[src/rtl/pong_match_ctrl_if.sv]
// Bundle of the signals that connect the match controller to the video timing,
// the player inputs and the paddle/ball blocks.
interface pong_match_ctrl_if #(
    parameter int SCORE_WIDTH = 4
);
    // Inputs to the controller
    logic                   vertical_sync;
    logic                   start_button;
    logic                   ball_out_left;
    logic                   ball_out_right;

    // Outputs from the controller
    logic                   frame_tick;
    logic                   paddle_enable;
    logic                   ball_hold;
    logic                   ball_serve;
    logic                   serve_dir;
    logic [SCORE_WIDTH-1:0] score_left;
    logic [SCORE_WIDTH-1:0] score_right;
    logic                   winner;
    logic [2:0]             state;

    // Environment side: drives vsync, buttons and goal detection
    modport master (
        output vertical_sync, start_button, ball_out_left, ball_out_right,
        input  frame_tick, paddle_enable, ball_hold, ball_serve, serve_dir,
               score_left, score_right, winner, state
    );

    // Controller side
    modport slave (
        input  vertical_sync, start_button, ball_out_left, ball_out_right,
        output frame_tick, paddle_enable, ball_hold, ball_serve, serve_dir,
               score_left, score_right, winner, state
    );
endinterface

[src/rtl/pong_match_ctrl.sv]
// Match-level sequencer for the two-paddle game: derives the frame tick from
// vsync, runs idle/serve/play/point/game-over, keeps the scores and decides
// when paddles and ball may move.
module pong_match_ctrl #(
    parameter int                     SCORE_WIDTH  = 4,
    parameter logic [SCORE_WIDTH-1:0] WIN_SCORE    = 4'd7,
    parameter int                     COUNT_WIDTH  = 8,
    parameter logic [COUNT_WIDTH-1:0] SERVE_FRAMES = 8'd60,
    parameter logic [COUNT_WIDTH-1:0] POINT_FRAMES = 8'd30
) (
    input  logic              pixel_clock,
    input  logic              reset,
    pong_match_ctrl_if.slave  bus
);

    // State encoding
    localparam logic [2:0] ST_IDLE      = 3'd0;
    localparam logic [2:0] ST_SERVE     = 3'd1;
    localparam logic [2:0] ST_PLAY      = 3'd2;
    localparam logic [2:0] ST_POINT     = 3'd3;
    localparam logic [2:0] ST_GAME_OVER = 3'd4;

    localparam logic [COUNT_WIDTH-1:0] CNT_ONE   = {{(COUNT_WIDTH-1){1'b0}}, 1'b1};
    localparam logic [SCORE_WIDTH-1:0] SCORE_ONE = {{(SCORE_WIDTH-1){1'b0}}, 1'b1};

    // A zero delay would never expire, so it is stretched to one frame
    localparam logic [COUNT_WIDTH-1:0] SERVE_LOAD = (SERVE_FRAMES == '0) ? CNT_ONE : SERVE_FRAMES;
    localparam logic [COUNT_WIDTH-1:0] POINT_LOAD = (POINT_FRAMES == '0) ? CNT_ONE : POINT_FRAMES;

    // Edge detection on vsync (bit 0) and start button (bit 1)
    logic [1:0] raw_w;
    logic [1:0] rise_w;
    logic       tick_w;
    logic       start_edge_w;

    assign raw_w        = {bus.start_button, bus.vertical_sync};
    assign tick_w       = rise_w[0];
    assign start_edge_w = rise_w[1];

    genvar gi;
    generate
        for (gi = 0; gi < 2; gi++) begin : g_edge
            logic last_q;

            // Previous level; preset high so a level already up at reset release is not an edge
            always_ff @(posedge pixel_clock) begin
                if (reset) begin
                    last_q <= 1'b1;
                end else begin
                    last_q <= raw_w[gi];
                end
            end

            assign rise_w[gi] = raw_w[gi] & ~last_q;
        end
    endgenerate

    // Registered match state
    logic [2:0]             state_q,       state_d;
    logic [COUNT_WIDTH-1:0] countdown_q,   countdown_d;
    logic [SCORE_WIDTH-1:0] score_left_q,  score_left_d;
    logic [SCORE_WIDTH-1:0] score_right_q, score_right_d;
    logic                   serve_dir_q,   serve_dir_d;
    logic                   winner_q,      winner_d;
    logic                   ball_serve_q,  ball_serve_d;
    logic                   frame_tick_q;

    // Scores stop at the winning value and never wrap
    function automatic logic [SCORE_WIDTH-1:0] sat_inc(input logic [SCORE_WIDTH-1:0] s);
        sat_inc = (s >= WIN_SCORE) ? s : s + SCORE_ONE;
    endfunction

    logic expired_w;
    assign expired_w = tick_w && (countdown_q <= CNT_ONE);

    // Next-state and datapath decisions for the match FSM
    always_comb begin
        state_d       = state_q;
        countdown_d   = countdown_q;
        score_left_d  = score_left_q;
        score_right_d = score_right_q;
        serve_dir_d   = serve_dir_q;
        winner_d      = winner_q;
        ball_serve_d  = 1'b0;

        case (state_q)
            ST_IDLE, ST_GAME_OVER: begin
                // A new match starts straight into the serve countdown
                if (start_edge_w) begin
                    score_left_d  = '0;
                    score_right_d = '0;
                    serve_dir_d   = 1'b0;
                    countdown_d   = SERVE_LOAD;
                    state_d       = ST_SERVE;
                end
            end

            ST_SERVE: begin
                if (expired_w) begin
                    ball_serve_d = 1'b1;
                    state_d      = ST_PLAY;
                end else if (tick_w) begin
                    countdown_d = countdown_q - CNT_ONE;
                end
            end

            ST_PLAY: begin
                // Goal lines are watched every clock, not only on frame ticks
                if (bus.ball_out_left && bus.ball_out_right) begin
                    countdown_d = POINT_LOAD;
                    state_d     = ST_POINT;
                end else if (bus.ball_out_left) begin
                    score_right_d = sat_inc(score_right_q);
                    serve_dir_d   = 1'b0;
                    countdown_d   = POINT_LOAD;
                    state_d       = ST_POINT;
                end else if (bus.ball_out_right) begin
                    score_left_d = sat_inc(score_left_q);
                    serve_dir_d  = 1'b1;
                    countdown_d  = POINT_LOAD;
                    state_d      = ST_POINT;
                end
            end

            ST_POINT: begin
                // Goal inputs ignored here so a held level cannot score twice
                if (expired_w) begin
                    if ((score_left_q == WIN_SCORE) || (score_right_q == WIN_SCORE)) begin
                        winner_d = (score_right_q == WIN_SCORE);
                        state_d  = ST_GAME_OVER;
                    end else begin
                        countdown_d = SERVE_LOAD;
                        state_d     = ST_SERVE;
                    end
                end else if (tick_w) begin
                    countdown_d = countdown_q - CNT_ONE;
                end
            end

            default: begin
                state_d = ST_IDLE;
            end
        endcase
    end

    // State, scores and pulse registers; reset abandons any match in progress
    always_ff @(posedge pixel_clock) begin
        if (reset) begin
            state_q       <= ST_IDLE;
            countdown_q   <= '0;
            score_left_q  <= '0;
            score_right_q <= '0;
            serve_dir_q   <= 1'b0;
            winner_q      <= 1'b0;
            ball_serve_q  <= 1'b0;
            frame_tick_q  <= 1'b0;
        end else begin
            state_q       <= state_d;
            countdown_q   <= countdown_d;
            score_left_q  <= score_left_d;
            score_right_q <= score_right_d;
            serve_dir_q   <= serve_dir_d;
            winner_q      <= winner_d;
            ball_serve_q  <= ball_serve_d;
            frame_tick_q  <= tick_w;
        end
    end

    // Output decode from registered state
    assign bus.frame_tick    = frame_tick_q;
    assign bus.paddle_enable = (state_q == ST_SERVE) || (state_q == ST_PLAY);
    assign bus.ball_hold     = (state_q != ST_PLAY);
    assign bus.ball_serve    = ball_serve_q;
    assign bus.serve_dir     = serve_dir_q;
    assign bus.score_left    = score_left_q;
    assign bus.score_right   = score_right_q;
    assign bus.winner        = winner_q;
    assign bus.state         = state_q;

endmodule

[src/flat_wrapper.sv]
// flat-port wrapper written by rule: the top's interface ports become plain ports
module pong_match_ctrl_flat 
#(
    parameter int                     SCORE_WIDTH  = 4,
    parameter logic [SCORE_WIDTH-1:0] WIN_SCORE    = 4'd7,
    parameter int                     COUNT_WIDTH  = 8,
    parameter logic [COUNT_WIDTH-1:0] SERVE_FRAMES = 8'd60,
    parameter logic [COUNT_WIDTH-1:0] POINT_FRAMES = 8'd30
)
  (pixel_clock, reset, bus_vertical_sync, bus_start_button, bus_ball_out_left, bus_ball_out_right, bus_frame_tick, bus_paddle_enable, bus_ball_hold, bus_ball_serve, bus_serve_dir, bus_score_left, bus_score_right, bus_winner, bus_state);
  pong_match_ctrl_if #(.SCORE_WIDTH(SCORE_WIDTH)) bus_i ();
  input  logic pixel_clock;
  input  logic reset;
  input wire logic [$bits(bus_i.vertical_sync)-1:0] bus_vertical_sync;
  input wire logic [$bits(bus_i.start_button)-1:0] bus_start_button;
  input wire logic [$bits(bus_i.ball_out_left)-1:0] bus_ball_out_left;
  input wire logic [$bits(bus_i.ball_out_right)-1:0] bus_ball_out_right;
  output wire logic [$bits(bus_i.frame_tick)-1:0] bus_frame_tick;
  output wire logic [$bits(bus_i.paddle_enable)-1:0] bus_paddle_enable;
  output wire logic [$bits(bus_i.ball_hold)-1:0] bus_ball_hold;
  output wire logic [$bits(bus_i.ball_serve)-1:0] bus_ball_serve;
  output wire logic [$bits(bus_i.serve_dir)-1:0] bus_serve_dir;
  output wire logic [$bits(bus_i.score_left)-1:0] bus_score_left;
  output wire logic [$bits(bus_i.score_right)-1:0] bus_score_right;
  output wire logic [$bits(bus_i.winner)-1:0] bus_winner;
  output wire logic [$bits(bus_i.state)-1:0] bus_state;
  assign bus_i.vertical_sync = bus_vertical_sync;
  assign bus_i.start_button = bus_start_button;
  assign bus_i.ball_out_left = bus_ball_out_left;
  assign bus_i.ball_out_right = bus_ball_out_right;
  assign bus_frame_tick = bus_i.frame_tick;
  assign bus_paddle_enable = bus_i.paddle_enable;
  assign bus_ball_hold = bus_i.ball_hold;
  assign bus_ball_serve = bus_i.ball_serve;
  assign bus_serve_dir = bus_i.serve_dir;
  assign bus_score_left = bus_i.score_left;
  assign bus_score_right = bus_i.score_right;
  assign bus_winner = bus_i.winner;
  assign bus_state = bus_i.state;
  pong_match_ctrl #(.SCORE_WIDTH(SCORE_WIDTH), .WIN_SCORE(WIN_SCORE), .COUNT_WIDTH(COUNT_WIDTH), .SERVE_FRAMES(SERVE_FRAMES), .POINT_FRAMES(POINT_FRAMES)) u_core (.pixel_clock(pixel_clock), .reset(reset), .bus(bus_i));
endmodule
[config.mk]
export PLATFORM = ihp-sg13g2
export DESIGN_NAME = pong_match_ctrl_flat
export DESIGN_NICKNAME = d
export VERILOG_FILES = /design/src/rtl/pong_match_ctrl_if.sv /design/src/rtl/pong_match_ctrl.sv /design/src/flat_wrapper.sv
export SDC_FILE = /design/constraint.sdc
export NUM_CORES = 1
export LEC_CHECK = 0
export BUFFER_PORTS_ARGS = -buffer_cell sg13g2_buf_4
export CAP_MARGIN = 20
export CORE_MARGIN = 20
export CORE_UTILIZATION = 50
export DETAILED_ROUTE_END_ITERATION = 10
export PLACE_DENSITY = 0.78
export SLEW_MARGIN = 40
export SYNTH_ARGS = -nofsm -noshare
export SYNTH_HDL_FRONTEND = slang
export SYNTH_SLANG_ARGS = --single-unit
export TNS_END_PERCENT = 10
[constraint.sdc]
create_clock -name pixel_clock -period 1.43 [get_ports pixel_clock]
set_clock_uncertainty 0.05 [all_clocks]
set_input_delay 0.3575 -clock pixel_clock [delete_from_list [all_inputs] [get_ports pixel_clock]]
set_output_delay 0.3575 -clock pixel_clock [all_outputs]
set_load 0.02 [all_outputs]
# After elaboration in Yosys (flattened, before gate mapping)
# Index checks and enable logic that the tools add are counted.
# W data, S select, Z words.
# classes
addsub	3
n_lt_le_gt_ge	3
eq_ne	20
muxes	33
bitwise_logic	5
n_reduce_logical	15
# ops
cell	n
$mux W8	8
$mux W4	8
$pmux W8 S4	1
$mux W3	7
$pmux W4 S2	2
$ne A2 B2 Y1 const B	7
$pmux W3 S4	1
$reduce_and A5 Y1	2
$add A4 B1 Y4 const B	2
$eq A4 B3 Y1 const B	2
$ge A4 B3 Y1 const B	2
$le A8 B1 Y1 const B	1
$reduce_and A4 Y1	2
$sub A8 B1 Y8 const B	1
$eq A3 B2 Y1 const B	2
$ne A2 B1 Y1 const B	3
$ne A3 B3 Y1 const B	2
$reduce_and A6 Y1	1
$mux W1	5
$ne A4 B3 Y1 const B	1
$reduce_bool A4 Y1	1
$reduce_or A2 Y1	2
$eq A3 B1 Y1 const B	1
$eq A3 B3 Y1 const B	1
9 further kinds	14
# word_totals
ff_bits	25
in_bits	6
out_inout_bits	17
elab_cells	89

# Logic depth before layout (Yosys ltp)
# Gate-level depths: netlist of run 1.
# logic_depth
word_depth	6
ltp_mapped	7
depth_no_buf	6

# Least setup slack after synthesis of run 1
# OpenSTA, ideal clock, no wires.
# synth_path
path_kind	input port to flip-flop
startpoint	input bus_vertical_sync
endpoint	register u_core.countdown_q[5]
t_arrival_ns	1.241
setup_slack_ns	0.014
cell_stages	6
path_buffers	0
path_cell_list	nor2b_2 > nand4_1 > a221oi_1 > nor2_2 > and4_1 > nor3_2
# synth_via
elab_chain_cells	4
# synth_lines
element	line_no	text
start: declaration	flat_wrapper.sv:14	input wire logic [$bits(bus_i.vertical_sync)-1:0] bus_vertical_sync;
$and A1 B1 Y1 *	pong_match_ctrl.sv:54	assign rise_w[gi] = raw_w[gi] & ~last_q;
$mux W8 or $logic_and A1 B1 Y1 (tied branches)	n/a	
$mux W8 (tied with other cells)	pong_match_ctrl.sv:127	if (expired_w) begin
$pmux W8 S4 or $reduce_and A5 Y1 (tied branches)	n/a	
end signal: assignment	pong_match_ctrl.sv:159	countdown_q <= countdown_d;
end: declaration	pong_match_ctrl.sv:60	logic [COUNT_WIDTH-1:0] countdown_q, countdown_d;
# Every way passes the cells marked *; elsewhere a longest branch is shown, timed or not. The select of a mux whose other input is x is not followed.
# A chain may end at the register's enable or synchronous reset.

# Worst setup path after layout of run 1
# layout_path
startpoint	register u_core.state_q[0], in the netlist u_core.bus.state[0]
endpoint	register u_core.countdown_q[3]
# layout_via
elab_chain_cells	4
# layout_lines
element	line_no	text
start: declaration	pong_match_ctrl.sv:59	logic [2:0] state_q, state_d;
start signal: assignment	pong_match_ctrl.sv:158	state_q <= state_d;
$eq A3 B3 Y1 or $logic_not A3 Y1 (tied branches)	pong_match_ctrl.sv:86	case (state_q)
$reduce_or A2 Y1	pong_match_ctrl.sv:86	
$reduce_bool A4 Y1 (no source line) or $ne A2 B1 Y1 (tied branches)	n/a	
$reduce_and A5 Y1 (no source line)	n/a	
# Several ways; a longest one is shown, not always the timed one.

==> results.toml, run 1 <==
[timing]
fmaxAchievable_mhz = 766.9
grt_setup_unrepaired = "no"
finalSetupViolations = 0
timing_hold_violations_final = 0
setup_slack_ps = 126.0
final_max_slew_violation_count = 0
drv_fanout = 0
worst_slew_margin_rel_pct = 88.80
post-route-period-util_pct = 91.19
post-route-min-period_ps = 1304
slew_at_the_pin_closest_to_its_max_slew_limit_ps = 280.9

[place]
gp_routability_congestion = 0.4829
placedCellCount = 219
dp_hpwl_um = 3497
io_buf_count = 22
place_ws_ps = -55.04

[critical_path]
reg2reg_depth = 7
path_common_cell = "sg13g2_a21oi_1"
required_ps = 1440
timing.critical_path.arrival_ps = 1320
ff2ff_setup_slack_ps = 130
crit_buf_inv = 1
path_delay_family = "simple AND/OR/NAND/NOR gates"
critical_path.endpoint_type = "flop"
worst-path-max-fanout = 6
timing.critical_path.slowest_cell_delay_ps = 240
worst-path-stages = 7
worst_path_max_delay_cell = "sg13g2_dfrbpq_1"
critical_path.cell_chain = "or2_1 -> a21oi_1 -> nand2b_1 -> nor2_2 -> buf_1 -> a21oi_1 -> nor3_1"
setup.worst_path.class = "reg -> reg"
worstSetupStartpointType = "flop"

[grt]
first_global_vias = 1209
globalRouteTotalUtil_pct = 5.225
pin_count_of_the_biggest_net_entering_global_routing = 9
grt_antenna_before_repair = 0
grt_pass1_wl_um = 7156
globalRouteOverflowTotal = 0

[clock_network]
cts_tree = "done"
path_clk_slew_ps = 50
cts_resized = 0
clock_sinks = 25
clock_latency_reported_for_the_late_side_of_the_worst_skew_pair_ps = 200
numCtsBuffers = 5
post_cts_hold_buffer_count = 0
cts.repair_timing.setup_buffer_count = 0
htreeDepth = 2
maximum_number_of_buffers_from_clock_root_to_sink = 2
clock-root-buffer = "sg13g2_buf_4"

[route]
drt_pre_antenna_iters = 4
drc = 0
metal4WireLength_um = 78
dr_wl_metal3_um = 1934
route.vias.total = 1234
post_route_wl_um = 4409
route.detailed.wl_per_inst_um = 19.42
viasPerCell = 5.436
first_iter_violations = 88
final_antenna_net_count = 0
metal2_length_um = 2396

[worst_hold_path]
hold_crit_path_type = "reg -> reg"
hold_depth = 2

[die]
tapCellCount = 0
core-area_sq_um = 4834
die_height_um = 111.3
num_io_pins = 23
die-area_sq_um = 12380
die_w_um = 111.3
fp-row-count = 18
floorplan.initialDensity_pct = 52.55

[power]
power_density_nw_per_um2 = 443.1
post-layout-total-power_w = 0.001405
ir_worst_vdd_mv = 5.315
power.leakage_nw = 116.4

[finish]
area_growth_pct = 24.86
final_core_util_pct = 65.62
final_layout_size_suffix_gt1_share_pct = 16.30
num_antenna_cells = 0
num-fill-cells = 261
layout_common_cells = "27 x sg13g2_buf_4, 25 x sg13g2_dfrbpq_1, 25 x sg13g2_tiehi"
fin_nets = 232
fin_cells = 227
mostFrequentLayoutCell = "sg13g2_buf_4"

[yosys]
yosys-mux-area-fraction_pct = 1.429
synth-seq-cells = 25
yosysWarnings = 1
netlist_area_sq_um = 2540
synth_xor_xnor_area_share_pct = 1.143
synth_cell_type_count = 30
synth_comb_area_leader = "simple AND/OR/NAND/NOR gates"
synth_compound_area_share_pct = 13.21
most_common_flop_cell_mapped_by_yosys = "sg13g2_dfrbpq_1"
postSynthAreaPerCell_sq_um = 15.21
synth-seq-area-share_pct = 48.22
synth_cells = 167
post_synthesis_simple_gate_area_fraction_pct = 32.07

[flow_run]
max-cap-violations = 0

[outcome]
outcome = "completed"
## layout make-up
| cell class | instances | area (sq um) | share of cell area (%) |
|---|---|---|---|
| Tie cell | 25 | 181.4 | 5.721 |
| Clock buffer | 5 | 72.58 | 2.288 |
| Multi-Input combinational cell | 126 | 1219 | 38.44 |
| Clock inverter | 3 | 16.33 | 0.5149 |
| Timing Repair Buffer | 33 | 402.8 | 12.70 |
| Sequential cell | 25 | 1225 | 38.62 |
| Inverter | 10 | 54.43 | 1.716 |
## worst paths after layout
path	end	startpoint
setup / recovery	u_core.countdown_q[3]$_SDFFE_PP0P_	u_core.bus.state[0]$_SDFFE_PP0P_
hold / removal	u_core.countdown_q[7]$_SDFFE_PP0P_	u_core.countdown_q[7]$_SDFFE_PP0P_
setup reg to reg	u_core.countdown_q[3]$_SDFFE_PP0P_	u_core.bus.state[0]$_SDFFE_PP0P_
hold reg to reg	u_core.countdown_q[7]$_SDFFE_PP0P_	u_core.countdown_q[7]$_SDFFE_PP0P_
## routing by layer
| metal | track usage, % | share of wire [%] |
|---|---|---|
| Metal5 | 0 | 0 |
| Metal4 | 0 | 1.8 |
| Metal3 | 8.207 | 44 |
| Metal2 | 13.36 | 54 |
## worst min-delay path, cell delays in order (launching register included)
cell and delay, ps:
sg13g2_dfrbpq_1 180, sg13g2_inv_1 30, sg13g2_nor3_1 30
## cells in the mapped netlist, types with 3 or more instances
library cell     number  area share (%)
sg13g2_nor2_1        18             5.1
sg13g2_o21ai_1        7             2.5
sg13g2_nor2b_1       13             4.6
sg13g2_nand4_1        3             1.3
sg13g2_and2_1         6             2.1
sg13g2_nand3_1        5             1.8
sg13g2_a21oi_1       23             8.2
sg13g2_nand3b_1       3             1.5
sg13g2_dfrbpq_1      25              48
sg13g2_buf_1          4             1.1
sg13g2_nor3_2         3             1.9
sg13g2_nor3_1        12             4.3
sg13g2_nand2b_1       4             1.4
sg13g2_inv_1         10             2.1
sg13g2_nand2_1        7             2.0
## flip-flops by register name (all words and copies together) (netlist names)
signal                  cells
u_core.bus.score_left       4
u_core.bus.score_right      4
u_core.bus.winner           1
u_core.bus.state            3
u_core.countdown_q          8
u_core.bus.ball_serve       1
u_core.g_edge.last_q        2
u_core.bus.serve_dir        1
u_core.bus.frame_tick       1
## per-stage QoR
stage               setup TNS, ps  hold WS [ps]  instance area [sq um]
floorplan                       0         204.6                   2714
global placement           -63.86         218.9                   3075
detailed placement         -148.7         216.9                   3075
CTS                             0         229.2                   3164
global route                    0         237.2                   3172
finish                          0         228.2                   3172
## report_power, final
| group | switching [W] | internal [W] |
|---|---|---|
| Combinational | 0.0000811 | 0.0000549 |
| Clock | 0.000154 | 0.000136 |
| Sequential | 0.0000142 | 0.000966 |
| Total | 0.000249 | 0.00116 |
## cells by family (layout without fill, tap and decap cells)
logic type                count (synthesis)  count (layout)
AOI/OAI and AO/OA                        35              35
xor gates and xnor gates                  2               2
buffers and inverters                    15              51
DFF                                      25              25
muxes                                     2               2
other                                     1              25
and+or+nand+nor                          87              87
(Power assumes the default switching activity.)
==> run 2: changes to the inputs <==
--- a/config.mk
+++ b/config.mk
@@ -10,6 +10,7 @@
 export CORE_MARGIN = 20
 export CORE_UTILIZATION = 50
 export DETAILED_ROUTE_END_ITERATION = 10
+export GPL_TIMING_DRIVEN = 0
 export PLACE_DENSITY = 0.78
 export SLEW_MARGIN = 40
 export SYNTH_ARGS = -nofsm -noshare
==> run 2 against run 1 <==
Effect of this change: utilization is 2.1 points higher; clock power about the same; combinational power up 15%; non-clock buffer count grew 6; worst hold slack better by 9.9 ps; count of clock-buffer cells in the layout unchanged; via count is 7.9% higher; fmax is 4.4% lower; power grew 1.0%; cell area grew 3.1%.
==> results.toml, run 2 (synthesis results as in run 1) <==
[route]
dr_wl_metal3_um = 1986
route.detailed.wl_per_inst_um = 20.99
topRoutingLayerUsed = "Metal4"
final_antenna_net_count = 0
route.vias.total = 1332
drc = 0
first_iter_violations = 124
metal2_length_um = 2691
post_route_wl_um = 4891
drt_pre_antenna_iters = 4
viasPerCell = 5.717
metal4WireLength_um = 213

[timing]
timing_hold_violations_final = 0
setup_total_negative_slack_ps = 0
post-route-min-period_ps = 1364
drv_fanout = 0
fmaxAchievable_mhz = 732.9
slew_at_the_pin_closest_to_its_max_slew_limit_ps = 239.2
finalSetupViolations = 0
final_max_slew_violation_count = 0
worst_slew_margin_rel_pct = 90.46
grt_setup_unrepaired = "yes"
post-route-period-util_pct = 95.41

[finish]
num-fill-cells = 252
area_growth_pct = 28.79
fin_nets = 238
layout_common_cells = "29 x sg13g2_buf_4, 25 x sg13g2_dfrbpq_1, 25 x sg13g2_tiehi"
largest_reg_flops = 8
mostFrequentLayoutCell = "sg13g2_buf_4"
fin_cells = 233
num_antenna_cells = 0
largest-register = "u_core.countdown_q"
final_layout_size_suffix_gt1_share_pct = 19.74

[critical_path]
setup.worst_path.class = "in -> reg"
critical_path.endpoint_type = "flop"
timing.critical_path.arrival_ps = 1390
required_ps = 1450
worstSetupStartpointType = "primary input"
worst-path-max-fanout = 8

[power]
power.combinational.fraction_pct = 11.0
cellInternalPower_w = 0.001166
ir_worst_vdd_mv = 2.981
power.leakage_nw = 113.5
p_sw_share_pct = 17.87
seq_power_share_pct = 68.8
power_density_nw_per_um2 = 434.0
p_sw_w = 0.0002537
clock_power_share_pct = 20.2

[grt]
first_global_vias = 1331
pin_count_of_the_biggest_net_entering_global_routing = 9
grt_pass1_wl_um = 7927
globalRouteTotalUtil_pct = 5.654
grt_antenna_before_repair = 0
globalRouteOverflowTotal = 0

[outcome]
outcome = "completed"

[place]
gp_routability_congestion = 0.4829
dp_hpwl_um = 3730
placedCellCount = 218
io_buf_count = 22

[die]
core-area_sq_um = 4834
die-area_sq_um = 12380
floorplan.initialDensity_pct = 52.55
num_io_pins = 23
die_height_um = 111.3
fp-row-count = 18
die_w_um = 111.3
tapCellCount = 0

[clock_network]
cts_tree = "done"
clock_sinks = 25
numCtsBuffers = 5
path_clk_slew_ps = 50
htreeDepth = 2
clock-root-buffer = "sg13g2_buf_4"
maximum_number_of_buffers_from_clock_root_to_sink = 2
clock_latency_reported_for_the_late_side_of_the_worst_skew_pair_ps = 190

[worst_hold_path]
hold_crit_path_type = "reg -> reg"

[flow_run]
max-cap-violations = 0
[run 2: what timing repair did]
item | CTS | global route
hold buffers | 0 | 0
pin swaps | 1 | 5
gates resized for setup | 5 | 7
setup buffers | 3 | 4
endpoints found under the setup margin | 10 | 13
[run 2: area by class of cell]
| cell class | count | area (sq um) | share of cell area, % |
|---|---|---|---|
| Tie cell | 25 | 181.4 | 5.546 |
| Timing Repair Buffer | 34 | 437.3 | 13.37 |
| Clock buffer | 5 | 72.58 | 2.219 |
| Clock inverter | 3 | 16.33 | 0.4992 |
| Sequential cell | 25 | 1225 | 37.44 |
| Buffer | 5 | 39.92 | 1.220 |
| Multi-Input combinational cell | 126 | 1243 | 37.99 |
| Inverter | 10 | 56.25 | 1.719 |
[run 2: power groups by stage]
stage	combinational, W	clock, W	sequential (W)
6_report	0.000156	0.000287	0.000976
5_1_grt	0.000173	0.000318	0.000977
4_1_cts	0.000144	0.000297	0.000976
3_5_place_dp	0.000140	0	0.000989
3_3_place_gp	0.000133	0	0.000988
2_1_floorplan	0.0000884	0	0.000991
[run 2: metrics by stage]
stage                     instance area [sq um]  setup slack [ps]  util [%]  power (W)  hold WS [ps]
after floorplan                            2714             13.64         -   0.001080         204.6
after global placement                     3034            -243.2     62.76   0.001121         219.2
after detailed placement                   3070            -280.8     63.51   0.001129         228.1
after CTS                                  3197             21.05     66.14   0.001417         244.1
after global routing                       3271            -12.60     67.68   0.001467         271.5
final                                      3271             65.61     67.68   0.001420         238.1
[run 2: worst max-delay path: stages]
cell,delay (ps)
sg13g2_buf_4,70
sg13g2_nor2b_2,180
sg13g2_nand4_1,190
sg13g2_a221oi_1,250
sg13g2_or2_2,170
sg13g2_or3_1,100
sg13g2_a21oi_1,70
[run 2: worst paths after layout]
kind	startpoint	endpoint	slack, ps	cells after the start
worst max-delay path	bus_vertical_sync	u_core.countdown_q[6]$_SDFFE_PP0P_	70	7
worst min-delay path	u_core.bus.serve_dir$_SDFFE_PP0P_	u_core.bus.serve_dir$_SDFFE_PP0P_	240	2
worst max register to register	u_core.bus.state[2]$_SDFFE_PP0P_	u_core.bus.score_left[1]$_SDFFE_PP0P_	80	8
worst min register to register	u_core.bus.serve_dir$_SDFFE_PP0P_	u_core.bus.serve_dir$_SDFFE_PP0P_	240	2
[run 2: layer usage]
metal	GRT usage [%]	up-vias
Metal4	0	0
Metal3	7.944	56
Metal1	-	703
Metal5	0	-
Metal2	15.72	573
